`src/rtl/mmio_result_monitor_pkg.sv`:
```
// Shared types, default parameters and the channel address helper for mmio_result_monitor.
package mmio_result_monitor_pkg;

    typedef enum logic [1:0] {
        ST_IDLE    = 2'd0,
        ST_RUN     = 2'd1,
        ST_DONE    = 2'd2,
        ST_TIMEOUT = 2'd3
    } state_t;

    localparam int          DEF_DATA_WIDTH     = 32;
    localparam int          DEF_ADDR_WIDTH     = 32;
    localparam int          DEF_NUM_CH         = 4;
    localparam logic [63:0] DEF_BASE_ADDR      = 64'd0;
    localparam logic [63:0] DEF_ADDR_STRIDE    = 64'd4;
    localparam int unsigned DEF_TIMEOUT_CYCLES = 100000;
    localparam int          DEF_CNT_WIDTH      = 32;

    // Byte address of result channel idx; callers truncate to their bus width.
    function automatic logic [63:0] chan_addr(input logic [63:0] base,
                                              input logic [63:0] stride,
                                              input int unsigned idx);
        return base + stride * 64'(idx);
    endfunction

endpackage

```
`src/rtl/mmio_result_monitor_watchdog.sv`:
```
// Saturating RUN-cycle counter; expired flags the last cycle before the timeout limit.
module monitor_watchdog
    import mmio_result_monitor_pkg::*;
#(
    parameter int          CNT_WIDTH      = DEF_CNT_WIDTH,
    parameter int unsigned TIMEOUT_CYCLES = DEF_TIMEOUT_CYCLES
) (
    input  logic                 clk,
    input  logic                 reset,
    input  logic                 en,
    input  logic                 clr,
    output logic [CNT_WIDTH-1:0] count,
    output logic                 expired
);

    localparam logic [CNT_WIDTH-1:0] LIMIT = CNT_WIDTH'(TIMEOUT_CYCLES - 1);

    logic [CNT_WIDTH-1:0] count_reg;

    always_ff @(posedge clk) begin
        if (!reset || clr) begin
            count_reg <= '0;
        end else if (en && count_reg != '1) begin
            count_reg <= count_reg + CNT_WIDTH'(1);
        end
    end

    assign count   = count_reg;
    assign expired = en && (count_reg == LIMIT);

endmodule

```
`src/rtl/mmio_result_monitor.sv`:
```
// Result sink snooping the dmem write bus; checks NUM_CH result words and reports done/pass/timeout.
// Optional macro MMIO_RESULT_MONITOR_STOP_ON_MISMATCH_EN ends the run on the first wrong masked capture.
module mmio_result_monitor
    import mmio_result_monitor_pkg::*;
#(
    parameter int          DATA_WIDTH     = DEF_DATA_WIDTH,
    parameter int          ADDR_WIDTH     = DEF_ADDR_WIDTH,
    parameter int          NUM_CH         = DEF_NUM_CH,
    parameter logic [63:0] BASE_ADDR      = DEF_BASE_ADDR,
    parameter logic [63:0] ADDR_STRIDE    = DEF_ADDR_STRIDE,
    parameter int unsigned TIMEOUT_CYCLES = DEF_TIMEOUT_CYCLES,
    parameter int          CNT_WIDTH      = DEF_CNT_WIDTH
) (
    input  logic                         clk,
    input  logic                         reset,
    input  logic                         start,
    input  logic                         clear,
    input  logic                         memwrite,
    input  logic [ADDR_WIDTH-1:0]        dataadr,
    input  logic [DATA_WIDTH-1:0]        writedata,
    input  logic [NUM_CH-1:0]            exp_mask,
    input  logic [NUM_CH*DATA_WIDTH-1:0] exp_data,
    output logic                         busy,
    output logic                         done,
    output logic                         pass,
    output logic                         timeout,
    output logic [NUM_CH-1:0]            cap_valid,
    output logic [NUM_CH*DATA_WIDTH-1:0] cap_data,
    output logic [NUM_CH-1:0]            dup_write,
    output logic [CNT_WIDTH-1:0]         cycle_count,
    output logic [CNT_WIDTH-1:0]         write_count
);

    state_t                       state_reg, state_next;
    logic [NUM_CH-1:0]            cap_valid_reg, cap_valid_next;
    logic [NUM_CH*DATA_WIDTH-1:0] cap_data_reg, cap_data_next;
    logic [NUM_CH-1:0]            dup_reg, dup_next;
    logic [NUM_CH-1:0]            hit, first_hit, match_next;
    logic                         pass_reg;
    logic [CNT_WIDTH-1:0]         write_count_reg;
    logic                         run, complete, expired, stop_now;

    assign run = (state_reg == ST_RUN);

    genvar gi;
    generate
        for (gi = 0; gi < NUM_CH; gi++) begin : g_ch
            localparam logic [63:0] CH_ADDR = chan_addr(BASE_ADDR, ADDR_STRIDE, gi);

            assign hit[gi]        = run && memwrite && (dataadr == CH_ADDR[ADDR_WIDTH-1:0]);
            assign first_hit[gi]  = hit[gi] && !cap_valid_reg[gi];
            assign cap_valid_next[gi] = cap_valid_reg[gi] | hit[gi];
            assign dup_next[gi]   = dup_reg[gi] | (hit[gi] & cap_valid_reg[gi]);
            assign cap_data_next[gi*DATA_WIDTH +: DATA_WIDTH] =
                first_hit[gi] ? writedata : cap_data_reg[gi*DATA_WIDTH +: DATA_WIDTH];
            // Unmasked channels count as matching so they never veto pass.
            assign match_next[gi] = !exp_mask[gi] ||
                (cap_data_next[gi*DATA_WIDTH +: DATA_WIDTH] == exp_data[gi*DATA_WIDTH +: DATA_WIDTH]);
        end
    endgenerate

`ifdef MMIO_RESULT_MONITOR_STOP_ON_MISMATCH_EN
    logic [NUM_CH-1:0] bad_first;
    generate
        for (gi = 0; gi < NUM_CH; gi++) begin : g_bad
            assign bad_first[gi] = first_hit[gi] && exp_mask[gi] &&
                (writedata != exp_data[gi*DATA_WIDTH +: DATA_WIDTH]);
        end
    endgenerate
    assign stop_now = |bad_first;
`else
    assign stop_now = 1'b0;
`endif

    // Completion looks at next-state captures so the last write and DONE share an edge.
    assign complete = &(cap_valid_next | ~exp_mask);

    monitor_watchdog #(
        .CNT_WIDTH      (CNT_WIDTH),
        .TIMEOUT_CYCLES (TIMEOUT_CYCLES)
    ) u_watchdog (
        .clk     (clk),
        .reset   (reset),
        .en      (run),
        .clr     (clear),
        .count   (cycle_count),
        .expired (expired)
    );

    always_comb begin
        state_next = state_reg;
        unique case (state_reg)
            ST_IDLE: if (start) state_next = ST_RUN;
            ST_RUN: begin
                if (complete || stop_now) state_next = ST_DONE;
                else if (expired)         state_next = ST_TIMEOUT;
            end
            default: state_next = state_reg;
        endcase
        if (clear) state_next = ST_IDLE;
    end

    always_ff @(posedge clk) begin
        if (!reset || clear) begin
            state_reg       <= ST_IDLE;
            cap_valid_reg   <= '0;
            cap_data_reg    <= '0;
            dup_reg         <= '0;
            pass_reg        <= 1'b0;
            write_count_reg <= '0;
        end else begin
            state_reg     <= state_next;
            cap_valid_reg <= cap_valid_next;
            cap_data_reg  <= cap_data_next;
            dup_reg       <= dup_next;
            if (run && memwrite && write_count_reg != '1)
                write_count_reg <= write_count_reg + CNT_WIDTH'(1);
            if (run && state_next == ST_DONE)
                pass_reg <= &match_next;
        end
    end

    assign busy        = (state_reg == ST_RUN);
    assign done        = (state_reg == ST_DONE);
    assign timeout     = (state_reg == ST_TIMEOUT);
    assign pass        = done && pass_reg;
    assign cap_valid   = cap_valid_reg;
    assign cap_data    = cap_data_reg;
    assign dup_write   = dup_reg;
    assign write_count = write_count_reg;

endmodule

```
`config.mk`:
```
export PLATFORM = ihp-sg13g2
export DESIGN_NAME = mmio_result_monitor
export DESIGN_NICKNAME = d
export VERILOG_FILES = /design/src/rtl/mmio_result_monitor_pkg.sv /design/src/rtl/mmio_result_monitor_watchdog.sv /design/src/rtl/mmio_result_monitor.sv
export SDC_FILE = /design/constraint.sdc
export NUM_CORES = 1
export LEC_CHECK = 0
export BUFFER_PORTS_ARGS = -buffer_cell sg13g2_buf_2
export CAP_MARGIN = 20
export CORE_ASPECT_RATIO = 0.9
export CORE_MARGIN = 20
export CORE_UTILIZATION = 45
export CTS_CLUSTER_DIAMETER = 30
export DETAILED_ROUTE_END_ITERATION = 8
export PLACE_DENSITY_LB_ADDON = 0.12
export REMOVE_ABC_BUFFERS = 1
export SLEW_MARGIN = 0
export SYNTH_ARGS = -nofsm -noshare
export SYNTH_HDL_FRONTEND = slang
export SYNTH_SLANG_ARGS = --single-unit
```
`constraint.sdc`:
```
create_clock -name clk -period 2.8 [get_ports clk]
set_clock_uncertainty 0.1 [all_clocks]
set_input_delay 0.56 -clock clk [delete_from_list [all_inputs] [get_ports clk]]
set_output_delay 0.56 -clock clk [all_outputs]
set_load 0.02 [all_outputs]
```
; ---- Word level (Yosys, flattened, before mapping)
; Index checks and enable logic that the tools add are counted.
[classes]
eq_ne = 14
bitwise_logic = 14
reduce_logical = 32
addsub = 2
muxes = 9
[ops]
columns = operator, count
row1 = == test 32 bit, 4
row2 = two-way mux 32 bit, 4
row3 = adder 32 x 1 -> 32 bit (second input constant), 2
row4 = == test 32 x 4 -> 1 bit (second input constant), 2
row5 = != test 32 bit (second input constant), 2
row6 = == test 32 x 17 -> 1 bit (second input constant), 1
row7 = == test 32 x 3 -> 1 bit (second input constant), 1
row8 = zero test 32 bit, 1
row9 = logical AND 1 bit, 14
row10 = zero test 1 bit, 9
row11 = two-way mux 2 bit, 4
row12 = OR 1 bit, 8
row13 = AND reduction 4 bit, 2
row14 = == test 2 bit (second input constant), 3
row15 = logical OR 1 bit, 5
row16 = AND 1 bit, 4
row17 = inverter 4 bit, 1
row18 = OR 4 bit, 1
row19 = case mux 2 bit (2 select lines), 1
row20 = == test 2 x 1 -> 1 bit (second input constant), 1
row21 = zero test 2 bit, 1
[totals]
input_bits = 201
ff_bits = 203
elab_cells = 78

; ---- Longest topological paths before layout
; Gate-level depths: netlist of the first run.
[logic_depth]
word_depth = 11
mapped_depth = 13
mapped_depth_nobuf = 9

; ---- Cells and area by module
; Synthesis of the first run repeated with hierarchy kept, for this count alone.
[hier_totals]
cells_unflattened = 1480
hier_area_um2 = 22524.4
[modules_own_cells]
columns = module, area_each_um2, instances, cells_per_inst
row1 = mmio_result_monitor, 19271.2, 1, 1282
row2 = monitor_watchdog, 3253.2, 1, 198

; ---- Worst setup path before layout of the first run
; No wires, ideal clock.
[synth_path]
path_type = input to register
startpoint = in dataadr[6]
endpoint = reg pass_reg
slack_ps = 334
arrival_time_ps = 2249
setup_ps = 117
path_buffers = 2
path_stages = 11
t_required_ps = 2583
path_cell_list = or4_1 -> or4_1 -> buf_2 -> nor4_2 -> buf_2 -> mux2_1 -> a22oi_1 -> nand4_1 -> or4_1 -> a22oi_1 -> a21o_1
[synth_via]
elab_chain_cells = 10
word_cells_on_any_way = 36
cone_classes = eq/ne: 8 / mux: 7 / bitwise: 5 / reduce/logical: 16
[synth_lines]
columns = item, line
row1 = start: declaration, mmio_result_monitor.sv:19  ; input logic [ADDR_WIDTH-1:0] dataadr,
row2 = "== test 32 x 3 -> 1 bit, or another cell as far along", mmio_result_monitor.sv:50  ; assign hit[gi] = run && memwrite && (dataadr == CH_ADDR[ADDR_WIDTH-1:0]);
row3 = logical AND 1 bit, mmio_result_monitor.sv:50
row4 = OR 1 bit, mmio_result_monitor.sv:52  ; assign cap_valid_next[gi] = cap_valid_reg[gi] | hit[gi];
row5 = OR 4 bit, mmio_result_monitor.sv:76  ; assign complete = &(cap_valid_next | ~exp_mask);
row6 = AND reduction 4 bit, mmio_result_monitor.sv:76
row7 = two-way mux 2 bit, mmio_result_monitor.sv:95  ; if (complete || stop_now) state_next = ST_DONE;
row8 = case mux 2 bit (2 select lines), mmio_result_monitor.sv:92  ; unique case (state_reg)
row9 = two-way mux 2 bit, mmio_result_monitor.sv:100  ; if (clear) state_next = ST_IDLE;
row10 = == test 2 bit, mmio_result_monitor.sv:118  ; if (run && state_next == ST_DONE)
row11 = logical AND 1 bit, mmio_result_monitor.sv:118
row12 = end signal: assignment, mmio_result_monitor.sv:119  ; pass_reg <= &match_next;
row13 = end: declaration, mmio_result_monitor.sv:39  ; logic pass_reg;
; Parallel ways exist; a longest one is shown, timed or not.
; A chain may end at the register's enable or synchronous reset.

; ---- Worst setup path after layout of the first run
[layout_path]
startpoint = in dataadr[19]
endpoint = reg pass_reg
; The elaborated chain is that of the path after synthesis.

==> results of run 1 <==
-- per-stage QoR --
stage | power [mW] | std cells
finish | 11.36 | 2111
floorplan | 4.128 | 1481
detailed placement | 4.373 | 1969
CTS | 11.36 | 2111
global placement | 4.369 | 1969
global route | 11.57 | 2111
-- layout make-up --
| type | count | area share |
|---|---|---|
| sequential | 203 | 0.3149 |
| multi-input combinational | 992 | 0.3326 |
| clock inverter | 34 | 0.007411 |
| inverter | 83 | 0.01430 |
| tie | 203 | 0.04665 |
| timing repair buffer | 488 | 0.1373 |
| clock buffer | 108 | 0.1468 |
-- tightest hold or removal path: cells and delay by family, from the launching register on --
family	cells	cell delay, ps
DFF	1	170
AOI/OAI and AO/OA	1	40
and+or+nand+nor	1	30
-- synth_stat cells (all sizes together) --
library cell,instances
or4,7
mux2,45
xor2,124
a21o,1
buf,93
o21ai,25
a221oi,17
nand3b,3
a21oi,99
nor4,50
inv,83
nand3,35
nand4,42
nand2b,23
nand2,187
nor2,101
and4,6
xnor2,84
dfrbpq,203
and3,9
or2,3
and2,56
nor3,20
tiehi,1
a22oi,22
nor2b,33
-- how the worst max path moves through the flow --
stage / to / slack, ps / start / cells past startpoint
6_report: pass_reg / 380 / dataadr[19] / 12
3_5_place_dp: pass_reg / 3 / dataadr[6] / 12
4_1_cts: pass_reg / 420 / dataadr[6] / 12
3_3_place_gp: pass_reg / 70 / dataadr[6] / 12
5_1_grt: pass_reg / 280 / state_reg[1] / 11
2_1_floorplan: pass_reg / -450 / clear / 5
-- kinds of logic after synthesis --
group | after synthesis | synth area share
AO/OA/AOI/OAI | 164 | 0.07500
XOR/XNOR | 208 | 0.1395
buffers and inverters | 176 | 0.05467
flip-flops | 203 | 0.4596
multiplexers | 45 | 0.03781
other | 1 | 0.0003354
AND/OR/NAND/NOR | 575 | 0.2331
-- cell usage in the layout, fill, tap and decap left out, drive strengths merged, types with 23 or more instances in the layout --
| cell type | count |
|---|---|
| buf | 596 |
| dfrbpq | 203 |
| tiehi | 203 |
| nand2 | 187 |
| xor2 | 124 |
| inv | 117 |
| nor2 | 101 |
| a21oi | 99 |
| xnor2 | 84 |
| and2 | 56 |
| nor4 | 50 |
| mux2 | 45 |
| nand4 | 42 |
| nand3 | 35 |
| nor2b | 33 |
| o21ai | 25 |
| nand2b | 23 |
-- power by group through the flow --
stage          clock network, mW  registers, mW  logic [mW]
5_1_grt                     7.17           3.94       0.457
3_3_place_gp                   0           3.96       0.405
4_1_cts                     7.01           3.94       0.412
3_5_place_dp                   0           3.96       0.409
2_1_floorplan                  0           3.96       0.164
6_report                    7.00           3.94       0.422
-- metal layers --
layer | global-route usage | up-vias | wire length, µm
Metal1 | - | 5965 | -
Metal2 | 0.3107 | 5323 | 33970
Metal3 | 0.2176 | 368 | 31620
Metal4 | 0.006284 | 6 | 2979
Metal5 | 0.0004621 | - | 80
==> results_tabular.tex, run 1 <==
\begin{tabular}{lr}
\hline
Metric & Value \\
\hline
\multicolumn{2}{l}{\textbf{Status}} \\
Status & finished with violations \\
Violated checks & max-fanout violations \\
\multicolumn{2}{l}{\textbf{Setup path}} \\
Buffering stage count on the worst path with inverters included & 3 \\
Crit-path max cell delay & 260 ps \\
Startpoint of the worst register-to-register path & state\_reg[1] \\
Type of destination of the critical path & flop \\
Register-to-Register Setup Slack & 460 ps \\
CP Max Fanout & 7 \\
Type of the setup path with the least slack & input port to flop \\
Arr. time, crit path & 2590 ps \\
Standard cell with the maximum stage delay on the critical path & sg13g2\_nand4\_1 \\
Kind of cell with the highest combined delay on the critical path & simple AND/OR/NAND/NOR gates \\
Ordered list of cells on the worst path & buf\_2, nor4\_1, nand4\_1, nor4\_2, buf\_8, buf\_2, mux2\_1, xnor2\_1, nand4\_1, or4\_1, a22oi\_1, a21o\_1 \\
Capture instance of the worst register-to-register path & pass\_reg \\
Reg2reg path depth & 11 \\
Required arrival time at the worst endpoint & 2970 ps \\
CP Launch Type & input port \\
\multicolumn{2}{l}{\textbf{STA}} \\
Shortest period the worst path allows & 2424 ps \\
Maximum clock rate & 412.5 MHz \\
Hold Vio Cnt, Final & 0 \\
Final worst-path cycle share & 0.8658 \\
Number of max-fanout violations in the final report & 1 \\
Smallest setup slack after layout & 375.7 ps \\
Total Neg Setup Slack & 0 ps \\
Setup repair after global routing missed its margin & false \\
Slew Limit Headroom & 0.8500 \\
Final worst hold slack & 180.5 ps \\
Number of setup violations in the final report & 0 \\
Max Transition Viols Final & 0 \\
Transition at the pin with the smallest max-transition slack & 376.2 ps \\
\multicolumn{2}{l}{\textbf{Synthesis}} \\
Netlist area before placement & 21640 µm² \\
Synth Warn \# & 1 \\
\#FFs+latches synth & 203 \\
Largest area contributor in the netlist & sg13g2\_dfrbpq\_1 \\
Share of the synthesized area in the top cell type & 0.4596 \\
Top cells by area, synth & sg13g2\_dfrbpq\_1 46\%, sg13g2\_xor2\_1 8.3\%, sg13g2\_nand2\_1 6.2\% \\
Number of library cell types mapped by synthesis & 32 \\
Average cell area after synthesis & 15.77 µm² \\
Sequential area share after synthesis & 0.4596 \\
Gate Count Post-Synth & 1372 \\
\multicolumn{2}{l}{\textbf{Power and ir drop}} \\
Switching fraction of total power & 0.1711 \\
Leakage component of the power & 1199 nW \\
Internal power & 9.415 mW \\
Part of the power in the clock network & 0.616 \\
Proportion of power drawn by flip-flops and latches & 0.347 \\
Net switching power & 1.944 mW \\
Fraction of power consumed by combinational cells & 0.037 \\
Max VDD drop & 0.004952 V \\
Ratio of total power to cell area & 359.7 nW/µm² \\
\multicolumn{2}{l}{\textbf{Drt}} \\
Residual antenna-violating net count after detailed routing & 0 \\
Via count & 11660 \\
Post-DR vias/cell & 5.524 \\
Number of remaining DRC errors & 0 \\
Starting DRC count in detailed routing & 725 \\
Wire length reported by the detailed router & 68660 µm \\
WL/cell & 32.52 µm \\
Number of iterations in the first detailed-routing pass & 4 \\
\multicolumn{2}{l}{\textbf{Clock tree}} \\
Max Buffers Root-to-Sink & 3 \\
Count of instances resized after the clock tree is built & 0 \\
Number of hold buffers added after cts & 0 \\
Clock tree from TritonCTS & done \\
H-tree Lvls & 4 \\
Post-CTS Setup Inserts & 0 \\
Clock Root Buffer & sg13g2\_buf\_8 \\
Clock insertion delay at the later pin of the skew report & 400 ps \\
CTS buffer count & 84 \\
Post-CTS clock slew at the launch and capture registers of the worst setup and hold paths & 20 ps \\
Sinks on Clock Net & 203 \\
\multicolumn{2}{l}{\textbf{Floorplan}} \\
Count of boundary I/O pins & 405 \\
Number of tap cells added at floorplan & 0 \\
Core area & 47130 µm² \\
Die Area & 67260 µm² \\
Die boundary width & 271.2 µm \\
Effective utilization at floorplan & 0.4592 \\
Std cell rows & 54 \\
Die height & 248.0 µm \\
\multicolumn{2}{l}{\textbf{Cells and area}} \\
Area of combinational cells with multiple inputs & 10510 µm² \\
Utilization of the core after routing & 0.6702 \\
Number of flip-flops under the largest register name & 128 \\
Post-layout net count & 2256 \\
Filler instances & 2368 \\
Diode insertion count for antenna repair & 0 \\
Share of cells above drive strength 1 & 0.2639 \\
Post-layout instance area & 31580 µm² \\
Layout area overhead & 45.95\% \\
Area used by sequential logic in the layout & 9945 µm² \\
\multicolumn{2}{l}{\textbf{GRT}} \\
Wire length of the first global-routing pass & 97580 µm \\
Initial antenna violation count & 0 \\
Vias in the first global route & 12260 \\
Global-route usage over all layers & 0.1313 \\
Pin count of the biggest net entering global routing & 17 \\
Grt ovf & 0 \\
\multicolumn{2}{l}{\textbf{Flow run}} \\
Number of max-cap violations & 0 \\
\multicolumn{2}{l}{\textbf{Min path}} \\
Worst hold path class & flop to flop \\
Start point of the worst min-delay path & dup\_write[0] \\
Min-Delay Path Depth & 2 \\
WHS Endpoint & dup\_write[0] \\
\multicolumn{2}{l}{\textbf{Place}} \\
Placed inst area & 26710 µm² \\
Final HPWL from detailed placement & 55360 µm \\
Placer congestion estimate & 0.6059 \\
Total of buffers placed on input and output ports & 404 \\
Setup slack at placement & 3.174 ps \\
\hline
\end{tabular}
Power figures use the tool's default switching activity.
==> inputs of run 2 (changes only) <==
==> constraint.sdc (replaced) <==
create_clock -name clk -period 3.1 [get_ports clk]
set_clock_uncertainty 0.1 [all_clocks]
set_input_delay 0.465 -clock clk [delete_from_list [all_inputs] [get_ports clk]]
set_output_delay 0.465 -clock clk [all_outputs]
set_load 0.02 [all_outputs]
==> run 2 against run 1 <==
  * The flow still finishes with violations (max-fanout violations)
  * Clock power shrank 12%
  * Total power shrank 11%
  * Sequential cell count is the same
  * Largest power group unchanged
==> results_tabular.tex, run 2 (same netlist as run 1, synthesis figures left out) <==
\begin{tabular}{lr}
\hline
Metric & Value \\
\hline
\multicolumn{2}{l}{\textbf{Cells and area}} \\
Count of non-filler cells in the finished layout & 2098 \\
Area of combinational cells with multiple inputs & 10510 µm² \\
Most frequent standard cell in the layout excluding fill and tap cells & sg13g2\_buf\_2 \\
Post-layout instance area & 31340 µm² \\
Number of flip-flops under the largest register name & 128 \\
Post-layout net count & 2244 \\
Diode insertion count for antenna repair & 0 \\
Filler instances & 2367 \\
Share of cells above drive strength 1 & 0.2555 \\
Area used by sequential logic in the layout & 9945 µm² \\
Layout area overhead & 44.84\% \\
Leading cell types in the layout, fill and taps excluded & 407 x sg13g2\_buf\_2, 203 x sg13g2\_dfrbpq\_1, 203 x sg13g2\_tiehi \\
\multicolumn{2}{l}{\textbf{STA}} \\
Final worst-path cycle share & 0.8127 \\
Number of setup violations in the final report & 0 \\
Max Transition Viols Final & 0 \\
Number of max-fanout violations in the final report & 1 \\
Total Neg Setup Slack & 0 ps \\
Setup repair after global routing missed its margin & false \\
Slew Limit Headroom & 0.8064 \\
Smallest setup slack after layout & 580.5 ps \\
Maximum clock rate & 396.9 MHz \\
Hold Vio Cnt, Final & 0 \\
Transition at the pin with the smallest max-transition slack & 485.4 ps \\
Shortest period the worst path allows & 2519 ps \\
\multicolumn{2}{l}{\textbf{Drt}} \\
Residual antenna-violating net count after detailed routing & 0 \\
Top routing layer in use & Metal5 \\
Wire length reported by the detailed router & 68650 µm \\
Via count & 11810 \\
Post-DR vias/cell & 5.630 \\
Routed length on Metal3 & 31750 µm \\
Detailed-routed wire length on Metal4 & 3256 µm \\
Starting DRC count in detailed routing & 750 \\
Number of remaining DRC errors & 0 \\
Number of iterations in the first detailed-routing pass & 4 \\
Wire length on Metal2 & 33410 µm \\
WL/cell & 32.72 µm \\
\multicolumn{2}{l}{\textbf{Setup path}} \\
Type of the setup path with the least slack & input port to flop \\
Reg2reg path depth & 10 \\
Buffering stage count on the worst path with inverters included & 2 \\
Ordered list of cells on the worst path & buf\_2, or4\_1, nor4\_2, and4\_1, buf\_4, mux2\_1, xor2\_1, nor4\_1, nand4\_1, a22oi\_1, a21o\_1 \\
CP Max Fanout & 8 \\
Type of destination of the critical path & flop \\
Register-to-Register Setup Slack & 590 ps \\
Required arrival time at the worst endpoint & 3280 ps \\
Standard cell with the maximum stage delay on the critical path & sg13g2\_and4\_1 \\
Crit-path max cell delay & 400 ps \\
Startpoint of the worst register-to-register path & state\_reg[1] \\
Kind of cell with the highest combined delay on the critical path & simple AND/OR/NAND/NOR gates \\
Capture instance of the worst register-to-register path & pass\_reg \\
CP Launch Type & input port \\
Arr. time, crit path & 2700 ps \\
\multicolumn{2}{l}{\textbf{Floorplan}} \\
Die Area & 67260 µm² \\
Die boundary width & 271.2 µm \\
Number of tap cells added at floorplan & 0 \\
Die height & 248.0 µm \\
Std cell rows & 54 \\
Count of boundary I/O pins & 405 \\
Effective utilization at floorplan & 0.4592 \\
Core area & 47130 µm² \\
\multicolumn{2}{l}{\textbf{Status}} \\
Violated checks & max-fanout violations \\
Status & finished with violations \\
\multicolumn{2}{l}{\textbf{GRT}} \\
Global-route usage over all layers & 0.1305 \\
Pin count of the biggest net entering global routing & 17 \\
Wire length of the first global-routing pass & 96970 µm \\
Grt ovf & 0 \\
Initial antenna violation count & 0 \\
Vias in the first global route & 12080 \\
\multicolumn{2}{l}{\textbf{Clock tree}} \\
Max Buffers Root-to-Sink & 3 \\
Post-CTS Setup Inserts & 0 \\
Number of hold buffers added after cts & 0 \\
H-tree Lvls & 4 \\
Clock tree from TritonCTS & done \\
Count of instances resized after the clock tree is built & 0 \\
CTS buffer count & 86 \\
Clock Root Buffer & sg13g2\_buf\_8 \\
Clock insertion delay at the later pin of the skew report & 390 ps \\
Post-CTS clock slew at the launch and capture registers of the worst setup and hold paths & 20 ps \\
Sinks on Clock Net & 203 \\
\multicolumn{2}{l}{\textbf{Min path}} \\
Start point of the worst min-delay path & dup\_write[0] \\
WHS Endpoint & dup\_write[0] \\
Worst hold path class & flop to flop \\
Min-Delay Path Depth & 2 \\
\multicolumn{2}{l}{\textbf{Place}} \\
Placed inst area & 26580 µm² \\
Total of buffers placed on input and output ports & 404 \\
Setup slack at placement & 245.1 ps \\
Placer congestion estimate & 0.6040 \\
Cell count after placement & 1955 \\
Final HPWL from detailed placement & 55110 µm \\
\multicolumn{2}{l}{\textbf{Power and ir drop}} \\
Final total power & 10.11 mW \\
Max VDD drop & 0.007026 V \\
Ratio of total power to cell area & 322.5 nW/µm² \\
Leakage component of the power & 1219 nW \\
\multicolumn{2}{l}{\textbf{Flow run}} \\
Number of max-cap violations & 0 \\
\hline
\end{tabular}
## run 2: cell count changes in the layout (fill, tap and decap cells not counted), sizes merged
cell | previous run | this run
inv | 117 | 123
buf | 596 | 577
## run 2: metal layers
layer	GRT usage	vias to the layer above
Metal5	0.0007188	-
Metal3	0.2179	414
Metal2	0.3041	5447
Metal1	-	5937
Metal4	0.008528	14
## run 2: power breakdown
part           internal [mW]  switching [mW]
Clock                   4.68            1.49
Sequential              3.56        0.000957
Combinational          0.145           0.235
## run 2: layout make-up
type	instances	area share
clock inverter	40	0.007873
sequential	203	0.3173
tie	203	0.04700
timing repair buffer	474	0.1341
clock buffer	103	0.1442
multi-input combinational	992	0.3352
inverter	83	0.01441
## run 2: tightest hold or removal path, delay by kind of cell (launching register included)
family / cells / cell delay [ps]
compound gates: 1 / 50
flops: 1 / 180
simple gates: 1 / 30
## run 2: worst max path at each step
stage | slack (ps) | to | start | depth (start not counted)
2_1_floorplan | -60 | pass_reg | clear | 5
3_3_place_gp | 290 | pass_reg | dataadr[6] | 12
3_5_place_dp | 250 | pass_reg | dataadr[6] | 11
4_1_cts | 630 | pass_reg | state_reg[1] | 10
5_1_grt | 420 | pass_reg | state_reg[1] | 10
6_report | 580 | pass_reg | dataadr[6] | 11
## run 2: through the flow
step	hold slack (ps)	util
after detailed placement	185.9	0.5639
after floorplan	222.2	-
after global routing	173.0	0.6651
after CTS	172.5	0.6651
after global placement	174.4	0.5639
final	189.4	0.6651
==> inputs of run 3 (changes only) <==
==> constraint.sdc (replaced) <==
create_clock -name clk -period 2.4 [get_ports clk]
set_clock_uncertainty 0.1 [all_clocks]
set_input_delay 0.36 -clock clk [delete_from_list [all_inputs] [get_ports clk]]
set_output_delay 0.36 -clock clk [all_outputs]
set_load 0.02 [all_outputs]
==> run 3 against run 2 <==
  * Worst setup slack got worse by 430 ps
  * Die area did not move
  * Critical path depth did not move
  * Sequential cell count did not move
  * Critical path type is now flop to flop
  * Total power rose by 31%
  * The flow still finishes with violations (max-fanout violations)
  * First-iteration DRC count rose by 4.5%
==> results_tabular.tex, run 3 (same netlist as run 1, synthesis figures left out) <==
\begin{tabular}{lr}
\hline
Metric & Value \\
\hline
\multicolumn{2}{l}{\textbf{Status}} \\
Status & finished with violations \\
Violated checks & max-fanout violations \\
\multicolumn{2}{l}{\textbf{Place}} \\
Final HPWL from detailed placement & 56380 µm \\
Setup slack at placement & -95.71 ps \\
Total of buffers placed on input and output ports & 404 \\
Placer congestion estimate & 0.6055 \\
\multicolumn{2}{l}{\textbf{Flow run}} \\
Number of max-cap violations & 0 \\
\multicolumn{2}{l}{\textbf{Clock tree}} \\
Post-CTS clock slew at the launch and capture registers of the worst setup and hold paths & 20 ps \\
Clock insertion delay at the later pin of the skew report & 400 ps \\
Clock tree from TritonCTS & done \\
CTS buffer count & 86 \\
Clock Root Buffer & sg13g2\_buf\_8 \\
Number of hold buffers added after cts & 0 \\
H-tree Lvls & 4 \\
Post-CTS Setup Inserts & 0 \\
Count of instances resized after the clock tree is built & 0 \\
Sinks on Clock Net & 203 \\
Max Buffers Root-to-Sink & 3 \\
\multicolumn{2}{l}{\textbf{Setup path}} \\
Crit-path max cell delay & 260 ps \\
Required arrival time at the worst endpoint & 2570 ps \\
Standard cell with the maximum stage delay on the critical path & sg13g2\_nor4\_1 \\
Type of destination of the critical path & flop \\
Type of the setup path with the least slack & flop to flop \\
Register-to-Register Setup Slack & 150 ps \\
Kind of cell with the highest combined delay on the critical path & simple AND/OR/NAND/NOR gates \\
Arr. time, crit path & 2420 ps \\
CP Max Fanout & 8 \\
Startpoint of the worst register-to-register path & state\_reg[1] \\
Number of cells on the critical path & 11 \\
Capture instance of the worst register-to-register path & pass\_reg \\
Origin of the worst setup path & state\_reg[1] \\
Ordered list of cells on the worst path & nand3b\_1, nor4\_2, and4\_1, buf\_8, buf\_8, mux2\_1, xor2\_1, nor4\_1, nand4\_1, a22oi\_1, a21o\_1 \\
CP Launch Type & flop \\
Buffering stage count on the worst path with inverters included & 2 \\
Reg2reg path depth & 11 \\
End of the critical path & pass\_reg \\
Critical path's most frequent cell & sg13g2\_buf\_8 \\
\multicolumn{2}{l}{\textbf{Cells and area}} \\
Layout area overhead & 47.30\% \\
Most frequent standard cell in the layout excluding fill and tap cells & sg13g2\_buf\_2 \\
Number of flip-flops under the largest register name & 128 \\
Filler instances & 2336 \\
Share of cells above drive strength 1 & 0.2570 \\
Post-layout net count & 2289 \\
Utilization of the core after routing & 0.6764 \\
Leading cell types in the layout, fill and taps excluded & 412 x sg13g2\_buf\_2, 203 x sg13g2\_dfrbpq\_1, 203 x sg13g2\_tiehi \\
Diode insertion count for antenna repair & 0 \\
\multicolumn{2}{l}{\textbf{STA}} \\
Max Transition Viols Final & 0 \\
Maximum clock rate & 444.8 MHz \\
Transition at the pin with the smallest max-transition slack & 501.0 ps \\
Shortest period the worst path allows & 2248 ps \\
Number of max-fanout violations in the final report & 1 \\
Total Neg Setup Slack & 0 ps \\
Number of setup violations in the final report & 0 \\
Final worst-path cycle share & 0.9368 \\
Smallest setup slack after layout & 151.6 ps \\
Hold Vio Cnt, Final & 0 \\
Slew Limit Headroom & 0.8002 \\
Final worst hold slack & 94.22 ps \\
Setup repair after global routing missed its margin & false \\
\multicolumn{2}{l}{\textbf{Min path}} \\
Worst hold path class & input port to flop \\
\multicolumn{2}{l}{\textbf{GRT}} \\
Vias in the first global route & 12160 \\
Initial antenna violation count & 0 \\
Global-route usage over all layers & 0.1321 \\
Wire length of the first global-routing pass & 97860 µm \\
Grt ovf & 0 \\
Pin count of the biggest net entering global routing & 17 \\
\multicolumn{2}{l}{\textbf{Floorplan}} \\
Number of tap cells added at floorplan & 0 \\
Die Area & 67260 µm² \\
Die height & 248.0 µm \\
Effective utilization at floorplan & 0.4592 \\
Std cell rows & 54 \\
Core area & 47130 µm² \\
Die boundary width & 271.2 µm \\
Count of boundary I/O pins & 405 \\
\multicolumn{2}{l}{\textbf{Drt}} \\
Starting DRC count in detailed routing & 784 \\
Residual antenna-violating net count after detailed routing & 0 \\
WL/cell & 32.34 µm \\
Post-DR vias/cell & 5.510 \\
Wire length reported by the detailed router & 69330 µm \\
Number of remaining DRC errors & 0 \\
Number of iterations in the first detailed-routing pass & 5 \\
Routed length on Metal3 & 32310 µm \\
Wire length on Metal2 & 34230 µm \\
Detailed-routed wire length on Metal4 & 2728 µm \\
Via count & 11810 \\
\multicolumn{2}{l}{\textbf{Power and ir drop}} \\
Ratio of total power to cell area & 415.3 nW/µm² \\
Leakage component of the power & 1190 nW \\
Max VDD drop & 0.009205 V \\
\hline
\end{tabular}
## run 3: changes by cell type in the layout (fill, tap and decap cells not counted)
cell | previous run | this run
sg13g2_buf_4 | 1 | 2
sg13g2_inv_2 | 16 | 14
sg13g2_buf_1 | 65 | 98
sg13g2_inv_1 | 107 | 105
sg13g2_buf_2 | 407 | 412
sg13g2_buf_8 | 8 | 19
## run 3: worst min-delay path, delay by kind of cell
family | cells | cell delay [ps]
AOI/OAI and AO/OA | 1 | 60
buffers and inverters | 1 | 90
and+or+nand+nor | 1 | 40
## run 3: worst min path at each step
stage	start	to	slack, ps	depth (start not counted)
after detailed placement	dup_write[3]	dup_write[3]	180	2
final	writedata[6]	cap_data[70]	90	3
after CTS	writedata[6]	cap_data[70]	70	3
after global placement	dup_write[3]	dup_write[3]	180	2
after floorplan	dup_write[0]	dup_write[0]	220	2
after global routing	writedata[6]	cap_data[70]	70	3
## run 3: power breakdown
group          total, mW  switching, mW  internal (mW)
logic              0.499          0.306          0.192
registers           4.59        0.00123           4.59
clock network       8.15           1.95           6.20
## run 3: through the flow
| stage | area [µm²] | instances | total power, mW |
|---|---|---|---|
| 2_1_floorplan | 22380 | 1481 | 4.816 |
| 3_3_place_gp | 27020 | 2000 | 5.103 |
| 3_5_place_dp | 27020 | 2000 | 5.107 |
| 4_1_cts | 31880 | 2144 | 13.23 |
| 5_1_grt | 31880 | 2144 | 13.49 |
| 6_report | 31880 | 2144 | 13.24 |
## run 3: layer usage
metal,vias to the layer above,global-route usage,share of wire
Metal2,5413,0.3080,0.49
Metal5,-,0,0.00089
Metal1,6024,-,-
Metal4,12,0.007438,0.039
Metal3,365,0.2219,0.47
## run 3: cell type report
type,count,area [µm²],share of cell area
clock buffer,108,4638,0.1455
clock inverter,36,221.4,0.006944
timing repair buffer,519,4643,0.1457
tie,203,1473,0.04622
multi-input combinational,992,10510,0.3296
sequential,203,9945,0.3120
inverter,83,451.8,0.01417
